==> config.mk <==
export PLATFORM = asap7
export DESIGN_NAME = multicycle_control_unit_flat
export DESIGN_NICKNAME = d
export VERILOG_FILES = /design/src/rtl/multicycle_control_unit_if.sv /design/src/rtl/multicycle_control_unit.sv /design/src/flat_wrapper.sv
export SDC_FILE = /design/constraint.sdc
export NUM_CORES = 1
export LEC_CHECK = 0
export BUFFER_PORTS_ARGS = -buffer_cell BUFx2_ASAP7_75t_R
export CAP_MARGIN = 30
export CORE_ASPECT_RATIO = 1.75
export CORE_MARGIN = 1.2
export CORE_UTILIZATION = 49
export CORNER = BC
export CTS_BUF_LIST = BUFx4_ASAP7_75t_R BUFx8_ASAP7_75t_R BUFx16f_ASAP7_75t_R
export DETAILED_ROUTE_END_ITERATION = 16
export HOLD_SLACK_MARGIN = 6.0
export MAX_ROUTING_LAYER = M5
export PLACE_DENSITY = 0.86
export SLEW_MARGIN = 0
export SYNTH_ARGS = -nofsm -noshare
export SYNTH_HDL_FRONTEND = slang
export SYNTH_SLANG_ARGS = --single-unit
==> constraint.sdc <==
# times in ps, capacitances in fF
create_clock -name clk -period 290 [get_ports clk]
set_input_delay 14.5 -clock clk [delete_from_list [all_inputs] [get_ports clk]]
set_output_delay 14.5 -clock clk [all_outputs]
set_load 0.5 [all_outputs]
==> src/rtl/multicycle_control_unit_if.sv <==
// ---------------------------------------------------------------------------
// multicycle_control_unit_if
// Shared instruction/data memory port between the multicycle controller and
// the memory system. One request is outstanding at a time; the access
// completes in the cycle where mem_ready is high while mem_req is high.
//
// Signals:
//   mem_req    controller -> memory  request valid
//   mem_we     controller -> memory  1 = write, 0 = read
//   mem_size   controller -> memory  01 = halfword, 10 = word
//   mem_ready  memory -> controller  access completes this cycle
// Modports:
//   master  controller side
//   slave   memory side
// ---------------------------------------------------------------------------
interface multicycle_control_unit_if;
  logic       mem_req;
  logic       mem_we;
  logic [1:0] mem_size;
  logic       mem_ready;

  modport master (output mem_req, output mem_we, output mem_size, input mem_ready);
  modport slave  (input mem_req, input mem_we, input mem_size, output mem_ready);
endinterface

==> src/rtl/multicycle_control_unit.sv <==
// ---------------------------------------------------------------------------
// multicycle_control_unit
// FSM controller for a multicycle RV32I-subset datapath. Sequences fetch,
// decode, execute, memory and writeback, drives every datapath enable and
// mux select, shares one memory port for instruction and data accesses,
// traps on unsupported encodings or memory timeouts and counts retired
// instructions.
//
// Ports:
//   clk, rst_n     clock, asynchronous active-low reset
//   mem            memory handshake (req/we/size out, ready in)
//   instr          instruction register contents
//   alu_zero       ALU zero flag (used by branches)
//   ir_write, pc_write, pc_src, target_write      register load controls
//   alu_src_a, alu_src_b, alu_control             ALU operand/op selects
//   reg_write, mem_to_reg                         register file writeback
//   illegal_instr, mem_timeout                    sticky trap causes
//   instr_retired                                 wrapping retire counter
// ---------------------------------------------------------------------------
module multicycle_control_unit #(
  parameter int ALU_CTRL_W  = 4,
  parameter int MEM_TIMEOUT = 16,
  parameter int CNT_W       = 32
) (
  input  logic                      clk,
  input  logic                      rst_n,
  multicycle_control_unit_if.master mem,
  input  logic [31:0]               instr,
  input  logic                      alu_zero,
  output logic                      ir_write,
  output logic                      pc_write,
  output logic                      pc_src,
  output logic                      target_write,
  output logic                      alu_src_a,
  output logic [1:0]                alu_src_b,
  output logic [ALU_CTRL_W-1:0]     alu_control,
  output logic                      reg_write,
  output logic                      mem_to_reg,
  output logic                      illegal_instr,
  output logic                      mem_timeout,
  output logic [CNT_W-1:0]          instr_retired
);

  localparam logic [3:0] ALU_AND = 4'b0000;
  localparam logic [3:0] ALU_OR  = 4'b0001;
  localparam logic [3:0] ALU_ADD = 4'b0010;
  localparam logic [3:0] ALU_SLL = 4'b0011;
  localparam logic [3:0] ALU_XOR = 4'b0100;
  localparam logic [3:0] ALU_SRL = 4'b0101;
  localparam logic [3:0] ALU_SUB = 4'b0110;

  localparam logic [6:0] OP_R      = 7'b0110011;
  localparam logic [6:0] OP_I      = 7'b0010011;
  localparam logic [6:0] OP_LOAD   = 7'b0000011;
  localparam logic [6:0] OP_STORE  = 7'b0100011;
  localparam logic [6:0] OP_BRANCH = 7'b1100011;

  // Wait counter only has to reach MEM_TIMEOUT-1; the timeout fires in the
  // cycle whose low mem_ready would bring the count to MEM_TIMEOUT.
  localparam int                WAIT_W    = (MEM_TIMEOUT > 1) ? $clog2(MEM_TIMEOUT + 1) : 1;
  localparam logic [WAIT_W-1:0] WAIT_LAST = (MEM_TIMEOUT > 0) ? WAIT_W'(MEM_TIMEOUT - 1) : '0;

  typedef enum logic [3:0] {
    RST, FETCH, DECODE, EXEC_R, EXEC_I, MEM_ADDR,
    MEM_RD, MEM_WR, WB_ALU, WB_MEM, BRANCH, TRAP
  } state_t;

  state_t              state, state_next;
  logic [WAIT_W-1:0]   wait_cnt;
  logic [CNT_W-1:0]    retired_q;
  logic                illegal_q, timeout_q;
  logic                illegal_hit, timeout_hit, retire, waiting, wait_expired;
  logic [3:0]          alu_op, dec_op;
  logic                r_legal, i_legal;
  logic [1:0]          dec_size;

  logic [6:0] opcode;
  logic [2:0] funct3;
  logic [6:0] funct7;

  assign opcode = instr[6:0];
  assign funct3 = instr[14:12];
  assign funct7 = instr[31:25];

  // Register index fields go straight to the datapath; the controller never looks at them.
  logic unused_instr_bits;
  assign unused_instr_bits = ^{instr[24:15], instr[11:7]};

  // funct3 -> ALU op shared by R and I forms. SUB exists only as R-type with
  // funct7[5]; shifts need funct7 = 0 in both forms; other I-types ignore
  // funct7 because those bits belong to the immediate.
  always_comb begin
    dec_op  = ALU_ADD;
    r_legal = 1'b0;
    i_legal = 1'b0;
    case (funct3)
      3'b000: begin
        dec_op  = ALU_ADD;
        r_legal = (funct7 == 7'b0000000) || (funct7 == 7'b0100000);
        i_legal = 1'b1;
      end
      3'b111: begin dec_op = ALU_AND; r_legal = (funct7 == 7'b0); i_legal = 1'b1; end
      3'b110: begin dec_op = ALU_OR;  r_legal = (funct7 == 7'b0); i_legal = 1'b1; end
      3'b100: begin dec_op = ALU_XOR; r_legal = (funct7 == 7'b0); i_legal = 1'b1; end
      3'b001: begin dec_op = ALU_SLL; r_legal = (funct7 == 7'b0); i_legal = (funct7 == 7'b0); end
      3'b101: begin dec_op = ALU_SRL; r_legal = (funct7 == 7'b0); i_legal = (funct7 == 7'b0); end
      default: ;
    endcase

    dec_size = 2'b00;
    if (funct3 == 3'b001)      dec_size = 2'b01;
    else if (funct3 == 3'b010) dec_size = 2'b10;
  end

  always_ff @(posedge clk or negedge rst_n) begin
    if (!rst_n) begin
      state     <= RST;
      wait_cnt  <= '0;
      retired_q <= '0;
      illegal_q <= 1'b0;
      timeout_q <= 1'b0;
    end else begin
      state <= state_next;
      if (state_next != state)
        wait_cnt <= '0;
      else if (waiting && !mem.mem_ready)
        wait_cnt <= wait_cnt + 1'b1;
      if (illegal_hit) illegal_q <= 1'b1;
      if (timeout_hit) timeout_q <= 1'b1;
      if (retire)      retired_q <= retired_q + 1'b1;
    end
  end

  always_comb begin
    state_next   = state;
    mem.mem_req  = 1'b0;
    mem.mem_we   = 1'b0;
    mem.mem_size = 2'b00;
    ir_write     = 1'b0;
    pc_write     = 1'b0;
    pc_src       = 1'b0;
    target_write = 1'b0;
    alu_src_a    = 1'b0;
    alu_src_b    = 2'b00;
    alu_op       = ALU_AND;
    reg_write    = 1'b0;
    mem_to_reg   = 1'b0;
    illegal_hit  = 1'b0;
    timeout_hit  = 1'b0;
    waiting      = (state == FETCH) || (state == MEM_RD) || (state == MEM_WR);
    // A ready in the threshold cycle wins, so mem_ready gates expiry.
    wait_expired = (MEM_TIMEOUT != 0) && !mem.mem_ready && (wait_cnt == WAIT_LAST);

    case (state)
      RST: state_next = FETCH;
      FETCH: begin
        mem.mem_req  = 1'b1;
        mem.mem_size = 2'b10;
        alu_src_b    = 2'b10;
        alu_op       = ALU_ADD;
        if (mem.mem_ready) begin
          ir_write   = 1'b1;
          pc_write   = 1'b1;
          state_next = DECODE;
        end else if (wait_expired) begin
          timeout_hit = 1'b1;
          state_next  = TRAP;
        end
      end
      DECODE: begin
        alu_src_b    = 2'b01;
        alu_op       = ALU_ADD;
        target_write = 1'b1;
        case (opcode)
          OP_R:               state_next = EXEC_R;
          OP_I:               state_next = EXEC_I;
          OP_LOAD, OP_STORE:  state_next = MEM_ADDR;
          OP_BRANCH:          state_next = BRANCH;
          default: begin illegal_hit = 1'b1; state_next = TRAP; end
        endcase
      end
      EXEC_R: begin
        alu_src_a   = 1'b1;
        alu_op      = (funct3 == 3'b000 && funct7[5]) ? ALU_SUB : dec_op;
        illegal_hit = !r_legal;
        state_next  = r_legal ? WB_ALU : TRAP;
      end
      EXEC_I: begin
        alu_src_a   = 1'b1;
        alu_src_b   = 2'b01;
        alu_op      = dec_op;
        illegal_hit = !i_legal;
        state_next  = i_legal ? WB_ALU : TRAP;
      end
      WB_ALU: begin
        reg_write  = 1'b1;
        state_next = FETCH;
      end
      MEM_ADDR: begin
        alu_src_a    = 1'b1;
        alu_src_b    = 2'b01;
        alu_op       = ALU_ADD;
        mem.mem_size = dec_size;
        if (dec_size == 2'b00) begin
          illegal_hit = 1'b1;
          state_next  = TRAP;
        end else begin
          state_next = (opcode == OP_STORE) ? MEM_WR : MEM_RD;
        end
      end
      MEM_RD: begin
        mem.mem_req  = 1'b1;
        mem.mem_size = dec_size;
        if (mem.mem_ready)     state_next = WB_MEM;
        else if (wait_expired) begin timeout_hit = 1'b1; state_next = TRAP; end
      end
      WB_MEM: begin
        reg_write  = 1'b1;
        mem_to_reg = 1'b1;
        state_next = FETCH;
      end
      MEM_WR: begin
        mem.mem_req  = 1'b1;
        mem.mem_we   = 1'b1;
        mem.mem_size = dec_size;
        if (mem.mem_ready)     state_next = FETCH;
        else if (wait_expired) begin timeout_hit = 1'b1; state_next = TRAP; end
      end
      BRANCH: begin
        alu_src_a  = 1'b1;
        alu_op     = ALU_SUB;
        pc_src     = 1'b1;
        state_next = FETCH;
        case (funct3)
          3'b000:  pc_write = alu_zero;
          3'b001:  pc_write = !alu_zero;
          default: begin illegal_hit = 1'b1; state_next = TRAP; end
        endcase
      end
      TRAP: state_next = TRAP;
      default: state_next = RST;
    endcase
  end

  assign retire = (state_next == FETCH) &&
                  ((state == WB_ALU) || (state == WB_MEM) || (state == MEM_WR) || (state == BRANCH));

  assign alu_control   = ALU_CTRL_W'(alu_op);
  assign illegal_instr = illegal_q;
  assign mem_timeout   = timeout_q;
  assign instr_retired = retired_q;

endmodule
==> src/flat_wrapper.sv <==
// flat-port wrapper written by rule: the top's interface ports become plain ports
module multicycle_control_unit_flat 
#(
  parameter int ALU_CTRL_W  = 4,
  parameter int MEM_TIMEOUT = 16,
  parameter int CNT_W       = 32
)
  (clk, rst_n, instr, alu_zero, ir_write, pc_write, pc_src, target_write, alu_src_a, alu_src_b, alu_control, reg_write, mem_to_reg, illegal_instr, mem_timeout, instr_retired, mem_mem_req, mem_mem_we, mem_mem_size, mem_mem_ready);
  multicycle_control_unit_if mem_i ();
  input  logic clk;
  input  logic rst_n;
  input  logic [31:0] instr;
  input  logic alu_zero;
  output logic ir_write;
  output logic pc_write;
  output logic pc_src;
  output logic target_write;
  output logic alu_src_a;
  output logic [1:0] alu_src_b;
  output logic [ALU_CTRL_W-1:0] alu_control;
  output logic reg_write;
  output logic mem_to_reg;
  output logic illegal_instr;
  output logic mem_timeout;
  output logic [CNT_W-1:0] instr_retired;
  output wire logic [$bits(mem_i.mem_req)-1:0] mem_mem_req;
  output wire logic [$bits(mem_i.mem_we)-1:0] mem_mem_we;
  output wire logic [$bits(mem_i.mem_size)-1:0] mem_mem_size;
  input wire logic [$bits(mem_i.mem_ready)-1:0] mem_mem_ready;
  assign mem_mem_req = mem_i.mem_req;
  assign mem_mem_we = mem_i.mem_we;
  assign mem_mem_size = mem_i.mem_size;
  assign mem_i.mem_ready = mem_mem_ready;
  multicycle_control_unit #(.ALU_CTRL_W(ALU_CTRL_W), .MEM_TIMEOUT(MEM_TIMEOUT), .CNT_W(CNT_W)) u_core (.clk(clk), .rst_n(rst_n), .mem(mem_i), .instr(instr), .alu_zero(alu_zero), .ir_write(ir_write), .pc_write(pc_write), .pc_src(pc_src), .target_write(target_write), .alu_src_a(alu_src_a), .alu_src_b(alu_src_b), .alu_control(alu_control), .reg_write(reg_write), .mem_to_reg(mem_to_reg), .illegal_instr(illegal_instr), .mem_timeout(mem_timeout), .instr_retired(instr_retired));
endmodule
* Yosys cells after proc, flatten, opt, wreduce, memory -nomap -nowiden *
Index checks and enable logic that the tools add are counted.

storage, ports and cells
  word-level logic and storage cells = 105
  output and inout bits = 51
  flip-flop bits (word level) = 43
  bits of input ports = 36

operators by class
  reductions and logical operators = 32
  add/sub/neg operators = 2
  mux-type cells = 40
  equal/unequal tests = 26

operator list
  cell                   count
  $pmux 4 s10            1
  $add 32x1->32 const B  1
  $pmux 4 s4             2
  $mux 4                 6
  $eq 7x6->1 const B     3
  $eq 4x3->1 const B     4
  $eq 4x4->1 const B     4
  $mux 1                 16
  $pmux 3 s5             1
  $reduce_or 3->1        5
  $eq 3x3->1 const B     4
  $mux 5                 2
  $reduce_or 5->1        2
  $eq 4x1->1 const B     2
  $eq 4x2->1 const B     2
  $mux 2                 4
  $pmux 1 s2             4
  $pmux 2 s2             2
  $reduce_or 2->1        4
  $reduce_or 4->1        2
  $eq 7x2->1 const B     1
  $eq 7x5->1 const B     1
  $eq 7x7->1 const B     1
  $logic_not 7->1        1
  14 further kinds       25

* Depth between registers and ports, before layout *
Gate-level depths: netlist of the first run.

  depth after elaboration = 8
  depth in mapped cells = 9
  mapped depth without buffers = 7

* Worst setup path after synthesis of the first run *
No wires, ideal clock.

  path type = reg2reg
  from = register u_core.retired_q[1] (netlist: u_core.instr_retired[1])
  to = register u_core.retired_q[18] (netlist: u_core.instr_retired[18])
  arrival time = 271.7 ps
  data required time = 274.8 ps
  library setup time = 15.2 ps
  period minus slack after synthesis = 286.9 ps
  path slack = 3.1 ps
  path buffers = 1
  stages on the path, launching flop included = 9
  cell sequence = DFFASRHQNx1 OR4x1 OR4x1 OR5x1 OR3x1 OR2x6 BUFx6f OR4x1 XNOR2x1

between the ends
  cells in the longest elaborated chain, start to end = 1

RTL lines
  element                 line                            RTL
  from (decl)             multicycle_control_unit.sv:70   logic [CNT_W-1:0] retired_q;
  from (signal assigned)  multicycle_control_unit.sv:130  if (retire) retired_q <= retired_q + 1'b1;
  $add 32x1->32           multicycle_control_unit.sv:130

Every way passes these cells.
A chain may end at the register's enable or synchronous reset.

* Worst setup path in the final report of the first run *
  from = register u_core.retired_q[2] (netlist: u_core.instr_retired[2])
  to = register u_core.retired_q[19] (netlist: u_core.instr_retired[19])

Same word-level chain as after synthesis.

==> metrics.txt, run 1 <==
Rows=between 40 and 50; CP Class=flop to flop; number of H-tree levels=2; GRT overflow=0; Int Pwr=199.5 uW; deepest clock path buffer count=2; Reg clk slew, reported paths=18 ps; Sequential Power Share=a little under half; critical path arrival=316 ps; Final Hold Vio Count=0; starting density of the core=50.29%; IO Port Bufs=70; first-pass GRT wire length=1397 microns; Total Power=290.5 uW; vias in the first global route=3,007; Psw=90.94 uW; #FFs+latches synth=43; cell taking the most area after synthesis=DFFASRHQNx1; Root Driver=BUFx4; Synth Cell Area=40.65 sq um; Die Wd=approximately 9.3 microns; routed len/inst=1.678 microns; worst skew pair latency=42 ps; Crit Path Max Fanout=16; mean post-synth cell area=0.1355 sq um; area occupied by multi-input gates=20.86 sq um; max-slew violation count=0; Fin Setup TNS=0 ps; share of layout cells above drive strength 1=39.39%; post-CTS resize count=0; # Max-Cap Violations=0; antenna cells=0; hold crit path type=input port to flop; status=finished clean; sequential fraction of the synthesis area=40.10%; 1st-iter DRT viols=53; Post-Synthesis Cells=300; Placed Instances=around 500; Die Y=14.45 microns; Ports=slightly below 90; Sw Share=31.30%; CTS tree=done; Slew HR=54.88%; startpoint types=flop; Power Dens Cells=5651 nW/um^2; Nets=459; gpl congestion=0.6218; Synth area leaders=DFFASRHQNx1 (40%), XNOR2x2 (8.7%), INVx1 (5.5%), OR3x1 (4.3%), OR4x1 (4.0%); clk sink count=43; Fin Hold WS=8.335 ps; Gate power share=about a tenth; core area=80.83 sq um; Finished Layout Cells=512; Max Clk Rate=~3.5 GHz; RSZ-0062 raised after global routing=no; Worst Path Required=between 300 and 400 ps; clock network fraction of total power=43.2%; distinct cell type count after synthesis=29; final worst path period share=98.69%; Tot GR Track Use=10.43%; DRT Wirelength=859 microns; 1st-pass router iterations=3; largest net degree at the start of global routing=44; Leakage=30.52 nW; FILL cells=422; Final Util=63.60%; Worst Skew=roughly 2.5 ps; Num CTS Buffers=5; sequential cell area=16.30 sq um; area grow syn2layout=26.47%; min cycle time layout=approximately 290 ps; Worst Tran Pin Value=between 100 and 150 ps; Warnings, synthesis=1; Final Setup Violations=0; crit path capture type=flop; top-area cell type share of the netlist area=around 40%; total die area=134.2 sq um; post-DP HPWL=694.9 microns; worst vdd ir=2.238 mV; drt via density=6.043; post-route antenna net violation count=0; via count=3,094; # DRC=0
[through the flow]
| step | worst slack [ps] | cell area [sq um] |
|---|---|---|
| after floorplan | 3.093 | 42.49 |
| after global placement | 10.71 | 50.27 |
| after detailed placement | 6.204 | 50.27 |
| after CTS | 2.775 | 51.25 |
| after global routing | 0.5352 | 51.41 |
| final | 3.810 | 51.41 |
[worst max-delay path, cell delays in order (launching register included)]
cell,delay (ps)
DFFASRHQNx1,46
OR4x1,37
OR4x1,38
OR5x1,38
OR3x1,27
OR2x6,26
OR5x1,36
XNOR2x2,22
[metal layers]
metal / track usage, % / vias to the layer above / wire length (microns)
M1: - / 1191 / -
M6: - / 0 / 0
M3: 18.77 / 177 / 498
M5: 2.913 / 0 / 29
M2: 14.67 / 1697 / 271
M4: 2.046 / 29 / 60
M7: - / - / 0
[cells in the mapped netlist]
cell	number
OR2x2	9
NOR3x1	3
XNOR2x1	7
AND5x1	1
OR5x1	9
NOR2x1	12
OR3x1	20
XOR2x2	5
AND4x1	10
AOI21x1	3
OR2x6	1
TIEHIx1	1
AO21x1	7
BUFx6f	1
NAND3x1	1
NAND2x1	7
AO32x1	4
XNOR2x2	22
BUFx2	14
OA211x2	4
OR4x1	16
INVx1	51
TIELOx1	1
OAI21x1	5
OA22x2	1
AND3x1	14
DFFASRHQNx1	43
OA21x2	12
AND2x2	16
[power by group through the flow]
stage | Sequential, mW | Clock (mW) | Combinational (mW)
2_1_floorplan | 0.142 | 0 | 0.0130
3_3_place_gp | 0.142 | 0 | 0.0255
3_5_place_dp | 0.142 | 0 | 0.0260
4_1_cts | 0.137 | 0.127 | 0.0269
5_1_grt | 0.137 | 0.133 | 0.0291
6_report | 0.137 | 0.125 | 0.0276
[flip-flops by register name (all words and copies together) (netlist names)]
name                  count
u_core.mem_timeout        1
u_core.state              4
u_core.wait_cnt           5
u_core.illegal_instr      1
u_core.instr_retired     32
[cell type report]
class / count / area share, %
Multi-Input combinational cell: 189 / 40.58
Sequential cell: 43 / 31.71
Timing Repair Buffer: 89 / 13.16
Tap cell: 88 / 4.991
Inverter: 51 / 4.339
Tie cell: 44 / 3.744
Clock buffer: 6 / 1.191
Clock inverter: 2 / 0.2836
[path summary, 6_finish.rpt]
check	startpoint	to	slack [ps]	cells past startpoint
worst max-delay path	u_core.instr_retired[2]	u_core.instr_retired[19]	4	7
worst min-delay path	instr[1]	u_core.state[2]	8	4
worst max register to register	u_core.instr_retired[2]	u_core.instr_retired[19]	4	7
worst min register to register	u_core.instr_retired[20]	u_core.instr_retired[20]	44	1
max in group asynchronous	rst_n	u_core.instr_retired[12]	240	3
min in group asynchronous	rst_n	u_core.instr_retired[31]	16	3
[layout by cell type (no fill, tap or decap), types with 10 or more instances in the layout]
master / Yosys / final
XNOR2x2: 22 / 22
BUFx2: 14 / 74
OR3x1: 20 / 20
AND4x1: 10 / 10
AND2x2: 16 / 16
AND3x1: 14 / 14
DFFASRHQNx1: 43 / 43
BUFx3: 0 / 14
OR4x1: 16 / 16
TIEHIx1: 1 / 43
NOR2x1: 12 / 12
INVx1: 51 / 51
OA21x2: 12 / 12
[timing repair]
item | in CTS | in global routing
hold endpoints to repair | 44 | 1
setup buffers | 0 | 1
endpoints found under the setup margin | 0 | 4
hold buffers | 3 | 1
[logic make-up after synthesis]
group	synth area share [%]
compound gates	9.469
flops	40.10
simple gates	28.19
xor+xnor	13.67
buf+inv	8.357
other cells	0.2152
(Power assumes the default switching activity.)
==> run 2: changes to the inputs <==
--- a/config.mk
+++ b/config.mk
@@ -9,13 +9,13 @@
 export CAP_MARGIN = 30
 export CORE_ASPECT_RATIO = 1.75
 export CORE_MARGIN = 1.2
-export CORE_UTILIZATION = 49
+export CORE_UTILIZATION = 46
 export CORNER = BC
 export CTS_BUF_LIST = BUFx4_ASAP7_75t_R BUFx8_ASAP7_75t_R BUFx16f_ASAP7_75t_R
 export DETAILED_ROUTE_END_ITERATION = 16
 export HOLD_SLACK_MARGIN = 6.0
 export MAX_ROUTING_LAYER = M5
-export PLACE_DENSITY = 0.86
+export PLACE_DENSITY = 0.82
 export SLEW_MARGIN = 0
 export SYNTH_ARGS = -nofsm -noshare
 export SYNTH_HDL_FRONTEND = slang
==> run 2 against run 1 <==
Core utilization decreased by 3.3 points. Sequential share of layout area about the same. Wire length decreased by 1.9%. Clock-buffer cell count is 1 lower. Critical path type unchanged. Highest routed layer unchanged.
==> metrics.txt, run 2 (synthesized netlist as in run 1, its figures left out) <==
status=finished clean; Sw Share=33.10%; post-route antenna net violation count=0; Nets=459; final worst setup slack=6.384 ps; Power Dens Cells=5633 nW/um^2; total die area=141.0 sq um; Sequential Power Share=between 40% and 50%; startpoint types=flop; CP Launch Point=u_core.instr_retired[2]; Num CTS Buffers=5; hold crit path type=input port to flop; vias in the first global route=2,992; Placed Area=50.24 sq um; Finished Cell Area=51.45 sq um; Int Pwr=between 150 and 200 uW; max-slew violation count=0; reg2reg start=u_core.instr_retired[2]; post-CTS resize count=0; critical path arrival=314 ps; # Max-Cap Violations=0; gpl congestion=0.6155; worst skew pair latency=43 ps; RR Endpoint=u_core.instr_retired[31]; CTS tree=done; Finished Layout Cells=514; Ports=87; Final Hold Vio Count=0; Root Driver=BUFx4; clk sink count=43; Gate power share=9.5%; 1st-iter DRT viols=76; crit path capture type=flop; largest net degree at the start of global routing=44; 1st-pass router iterations=3; worst slack, placed=about 6.6 ps; # DRC=0; Psw=95.93 uW; Final Util=between 60% and 70%; Slew HR=49.63%; share of layout cells above drive strength 1=39.39%; worst vdd ir=1.972 mV; GRT overflow=0; Tot GR Track Use=9.788%; DRT Wirelength=843 microns; IO Port Bufs=70; Fin Hold WS=7.120 ps; post-DP HPWL=677.3 microns; first-pass GRT wire length=1383 microns; drt via density=5.951; Worst Path Required=321 ps; number of H-tree levels=2; R2R Setup Slk=around 6.4 ps; CP Capture Point=u_core.instr_retired[31]; Die Y=14.84 microns; core area=roughly 85 sq um; Worst Tran Pin Value=161.2 ps; area grow syn2layout=26.58%; cells on worst reg2reg path=7; commonest non-fill, non-tap cell in the layout=BUFx2; Total Power=289.8 uW; commonest cells after routing, fill and taps aside=BUFx2 (74), INVx1 (51), DFFASRHQNx1 (43), TIEHIx1 (43), XNOR2x2 (22); Die Wd=~9.5 microns; RSZ-0062 raised after global routing=no; Crit Path Max Fanout=16; Placed Instances=500; deepest clock path buffer count=2; Reg clk slew, reported paths=19 ps; clock network fraction of total power=43.1%; via count=3,059; max reg flops=32; Leakage=30.56 nW; Worst Skew=2.664 ps; Max Clk Rate=3.526 GHz; final worst path period share=between 90% and 100%; starting density of the core=47.66%; Rows=45; min cycle time layout=283.6 ps; antenna cells=0; CP Class=flop to flop; Final Setup Violations=0; Fin Setup TNS=0 ps; routed len/inst=between 1.5 and 2 microns
[run 2: changes by cell type in the layout (fill, tap and decap cells not counted), sizes merged]
cell  previous run  this run
INV             53        54
BUF             95        94
[run 2: per-layer routing]
metal	global-route usage, %	vias up	routed length, microns
M1	-	1194	-
M2	14.04	1663	280
M3	16.40	166	453
M4	2.461	36	69
M5	3.484	0	39
M6	-	0	0
M7	-	-	0
[run 2: cell type report]
type | count | area [sq um]
well taps | 90 | 2.624
clock inverters | 3 | 0.2333
inverters | 51 | 2.231
clock buffers | 5 | 0.5103
repair buffers | 89 | 6.765
multi-input cells | 189 | 20.86
fillers | 433 | 33.84
tie cells | 44 | 1.925
flip-flops and latches | 43 | 16.30
[run 2: power groups by stage]
stage          Clock (mW)  Combinational, mW  Sequential (mW)
6_report            0.125             0.0276            0.137
5_1_grt             0.135             0.0292            0.137
4_1_cts             0.128             0.0269            0.137
3_5_place_dp            0             0.0260            0.142
3_3_place_gp            0             0.0257            0.142
2_1_floorplan           0             0.0130            0.142
[run 2: how the worst min path moves through the flow]
stage | startpoint | endpoint | slack, ps | cells after the start
floorplan | rst_n | u_core.illegal_instr | -2 | 0
global placement | u_core.instr_retired[20] | u_core.instr_retired[20] | 43 | 1
detailed placement | u_core.instr_retired[20] | u_core.instr_retired[20] | 43 | 1
CTS | instr[1] | u_core.state[2] | 6 | 4
global route | instr[1] | u_core.state[2] | 7 | 4
finish | instr[1] | u_core.state[2] | 7 | 4
[run 2: what timing repair did]
| action | CTS | global route |
|---|---|---|
| hold buffers | 3 | 1 |
| endpoints found under the hold margin | 44 | 2 |
| endpoints found under the setup margin | 0 | 4 |
| setup buffers | 0 | 2 |
[run 2: critical path, stage by stage, from the launching register on]
cell	delay (ps)
DFFASRHQNx1	48
OR4x1	35
OR4x1	36
OR5x1	38
OR3x1	27
OR2x6	26
OR5x1	35
XNOR2x2	22
==> run 3: changes to the inputs <==
--- a/config.mk
+++ b/config.mk
@@ -5,7 +5,6 @@
 export SDC_FILE = /design/constraint.sdc
 export NUM_CORES = 1
 export LEC_CHECK = 0
-export BUFFER_PORTS_ARGS = -buffer_cell BUFx2_ASAP7_75t_R
 export CAP_MARGIN = 30
 export CORE_ASPECT_RATIO = 1.75
 export CORE_MARGIN = 1.2
@@ -13,9 +12,10 @@
 export CORNER = BC
 export CTS_BUF_LIST = BUFx4_ASAP7_75t_R BUFx8_ASAP7_75t_R BUFx16f_ASAP7_75t_R
 export DETAILED_ROUTE_END_ITERATION = 16
+export DONT_BUFFER_PORTS = 1
 export HOLD_SLACK_MARGIN = 6.0
 export MAX_ROUTING_LAYER = M5
-export PLACE_DENSITY = 0.82
+export PLACE_DENSITY = 0.73
 export SLEW_MARGIN = 0
 export SYNTH_ARGS = -nofsm -noshare
 export SYNTH_HDL_FRONTEND = slang
==> run 3 against run 2 <==
Combinational power shrank 28%. Die area is the same. Global-route usage shrank 0.25 points. Clock-buffer cell count is the same. Worst hold slack lost 3.8 ps. Critical path type unchanged. Critical endpoint is now u_core.instr_retired[19].
==> metrics.txt, run 3 (synthesized netlist as in run 1, its figures left out) <==
delay-heaviest family, CP=simple AND/OR/NAND/NOR gates; IO Port Bufs=0; slowest stage delay, CP=48 ps; min cycle time layout=approximately 280 ps; Leakage=26.27 nW; post-cts hold buffer count=9; Nets=394; Crit Path Max Fanout=16; drt via density=6.347; Die Y=14.84 microns; commonest non-fill, non-tap cell in the layout=INVx1; Num CTS Buffers=5; clk sink count=43; critical path arrival=approximately 310 ps; commonest cells after routing, fill and taps aside=INVx1 (51), DFFASRHQNx1 (43), TIEHIx1 (43), XNOR2x2 (22), OR3x1 (20); # DRC=0; Rows=45; GRT overflow=0; RR Endpoint=u_core.instr_retired[19]; 1st-iter DRT viols=68; Ports=87; Worst path slowest cell=DFFASRHQNx1; Final Setup Violations=0; WP depth=7; routed len/inst=1.846 microns; starting density of the core=between 40% and 50%; Total Power=280.5 uW; Root Driver=BUFx4; worst skew pair latency=43 ps; max-slew violation count=0; gpl congestion=0.5883; Final Hold Vio Count=0; cells on worst reg2reg path=7; vias in the first global route=2,755; worst slack, placed=around 15 ps; RSZ-0062 raised after global routing=no; Worst Skew=3.311 ps; crit-path cells=OR4x1, OR4x1, OR5x1, OR3x1, OR2x6, OR5x1, XNOR2x2; deepest clock path buffer count=2; startpoint types=flop; Max Clk Rate=3.538 GHz; setup bufs post-CTS=0; post-DP HPWL=670.7 microns; # Max-Cap Violations=0; status=finished clean; final worst setup slack=roughly 7.4 ps; largest net degree at the start of global routing=44; antenna cells=0; Fin Hold WS=around 3.3 ps; Power Dens Cells=6005 nW/um^2; hold crit path type=input port to asynchronous set/reset pin; CP Class=flop to flop; 1st-pass router iterations=4; buffer and inverter count on the worst path=0; R2R Setup Slk=7 ps; CTS tree=done; first-pass GRT wire length=1324 microns; Final Util=54.77%; Slew HR=53.06%; Tot GR Track Use=a little under a tenth; crit path capture type=flop; Reg clk slew, reported paths=20 ps; number of H-tree levels=2; post-route antenna net violation count=0; WL M2=234 microns; Detail Route M4 WL=98 microns; area grow syn2layout=14.92%; Die Wd=9.506 microns; final worst path period share=between 90% and 100%; worst vdd ir=~2.2 mV; total die area=141.0 sq um; Worst Tran Pin Value=150.2 ps; via count=2,850; Fin Setup TNS=0 ps; DRT Wirelength=829 microns; DR WL M3=460 microns; Worst Path Required=320 ps; share of layout cells above drive strength 1=28.41%; post-CTS resize count=0; reg2reg start=u_core.instr_retired[2]; core area=85.29 sq um; max reg flops=32
[run 3: area by class of cell]
class                           instances  area, sq um
Fill cell                             459        38.58
Multi-Input combinational cell        189        20.86
Sequential cell                        43        16.30
Tap cell                               90        2.624
Inverter                               51        2.231
Timing Repair Buffer                   24        2.027
Tie cell                               44        1.925
Clock buffer                            5       0.5103
Clock inverter                          3       0.2333
[run 3: how the worst max path moves through the flow]
stage,from,end
2_1_floorplan,u_core.instr_retired[1],u_core.instr_retired[18]
3_3_place_gp,u_core.instr_retired[2],u_core.instr_retired[19]
3_5_place_dp,u_core.instr_retired[2],u_core.instr_retired[19]
4_1_cts,u_core.instr_retired[2],u_core.instr_retired[19]
5_1_grt,u_core.state[1],u_core.instr_retired[19]
6_report,u_core.instr_retired[2],u_core.instr_retired[19]
[run 3: where the power goes]
group | internal, mW | total (mW) | switching, mW | leakage [nW]
clock | 0.0473 | 0.123 | 0.0760 | 0.544
combinational | 0.00523 | 0.0199 | 0.0147 | 21.1
sequential | 0.137 | 0.137 | 0 | 4.61
total | 0.190 | 0.281 | 0.0907 | 26.3
[run 3: metrics by stage]
step | cell area [sq um] | cells
2_1_floorplan | 42.49 | 342
3_3_place_gp | 45.31 | 432
3_5_place_dp | 45.31 | 432
4_1_cts | 46.71 | 449
5_1_grt | 46.71 | 449
6_report | 46.71 | 449
[run 3: layer usage]
metal  vias to the layer above  GRT usage, %  share of wire, %
M4                          43         3.633                12
M5                           0         2.798               4.2
M3                         169         16.78                55
M7                           -             -                 0
M2                        1578         12.08                28
M1                        1060             -                 -
M6                           0             -                 0
[run 3: worst reg2reg max path: cells and delay by family, from the launching register on]
| family | cells | stage delay (ps) |
|---|---|---|
| flops | 1 | 48 |
| xor+xnor | 1 | 22 |
| simple gates | 6 | 200 |
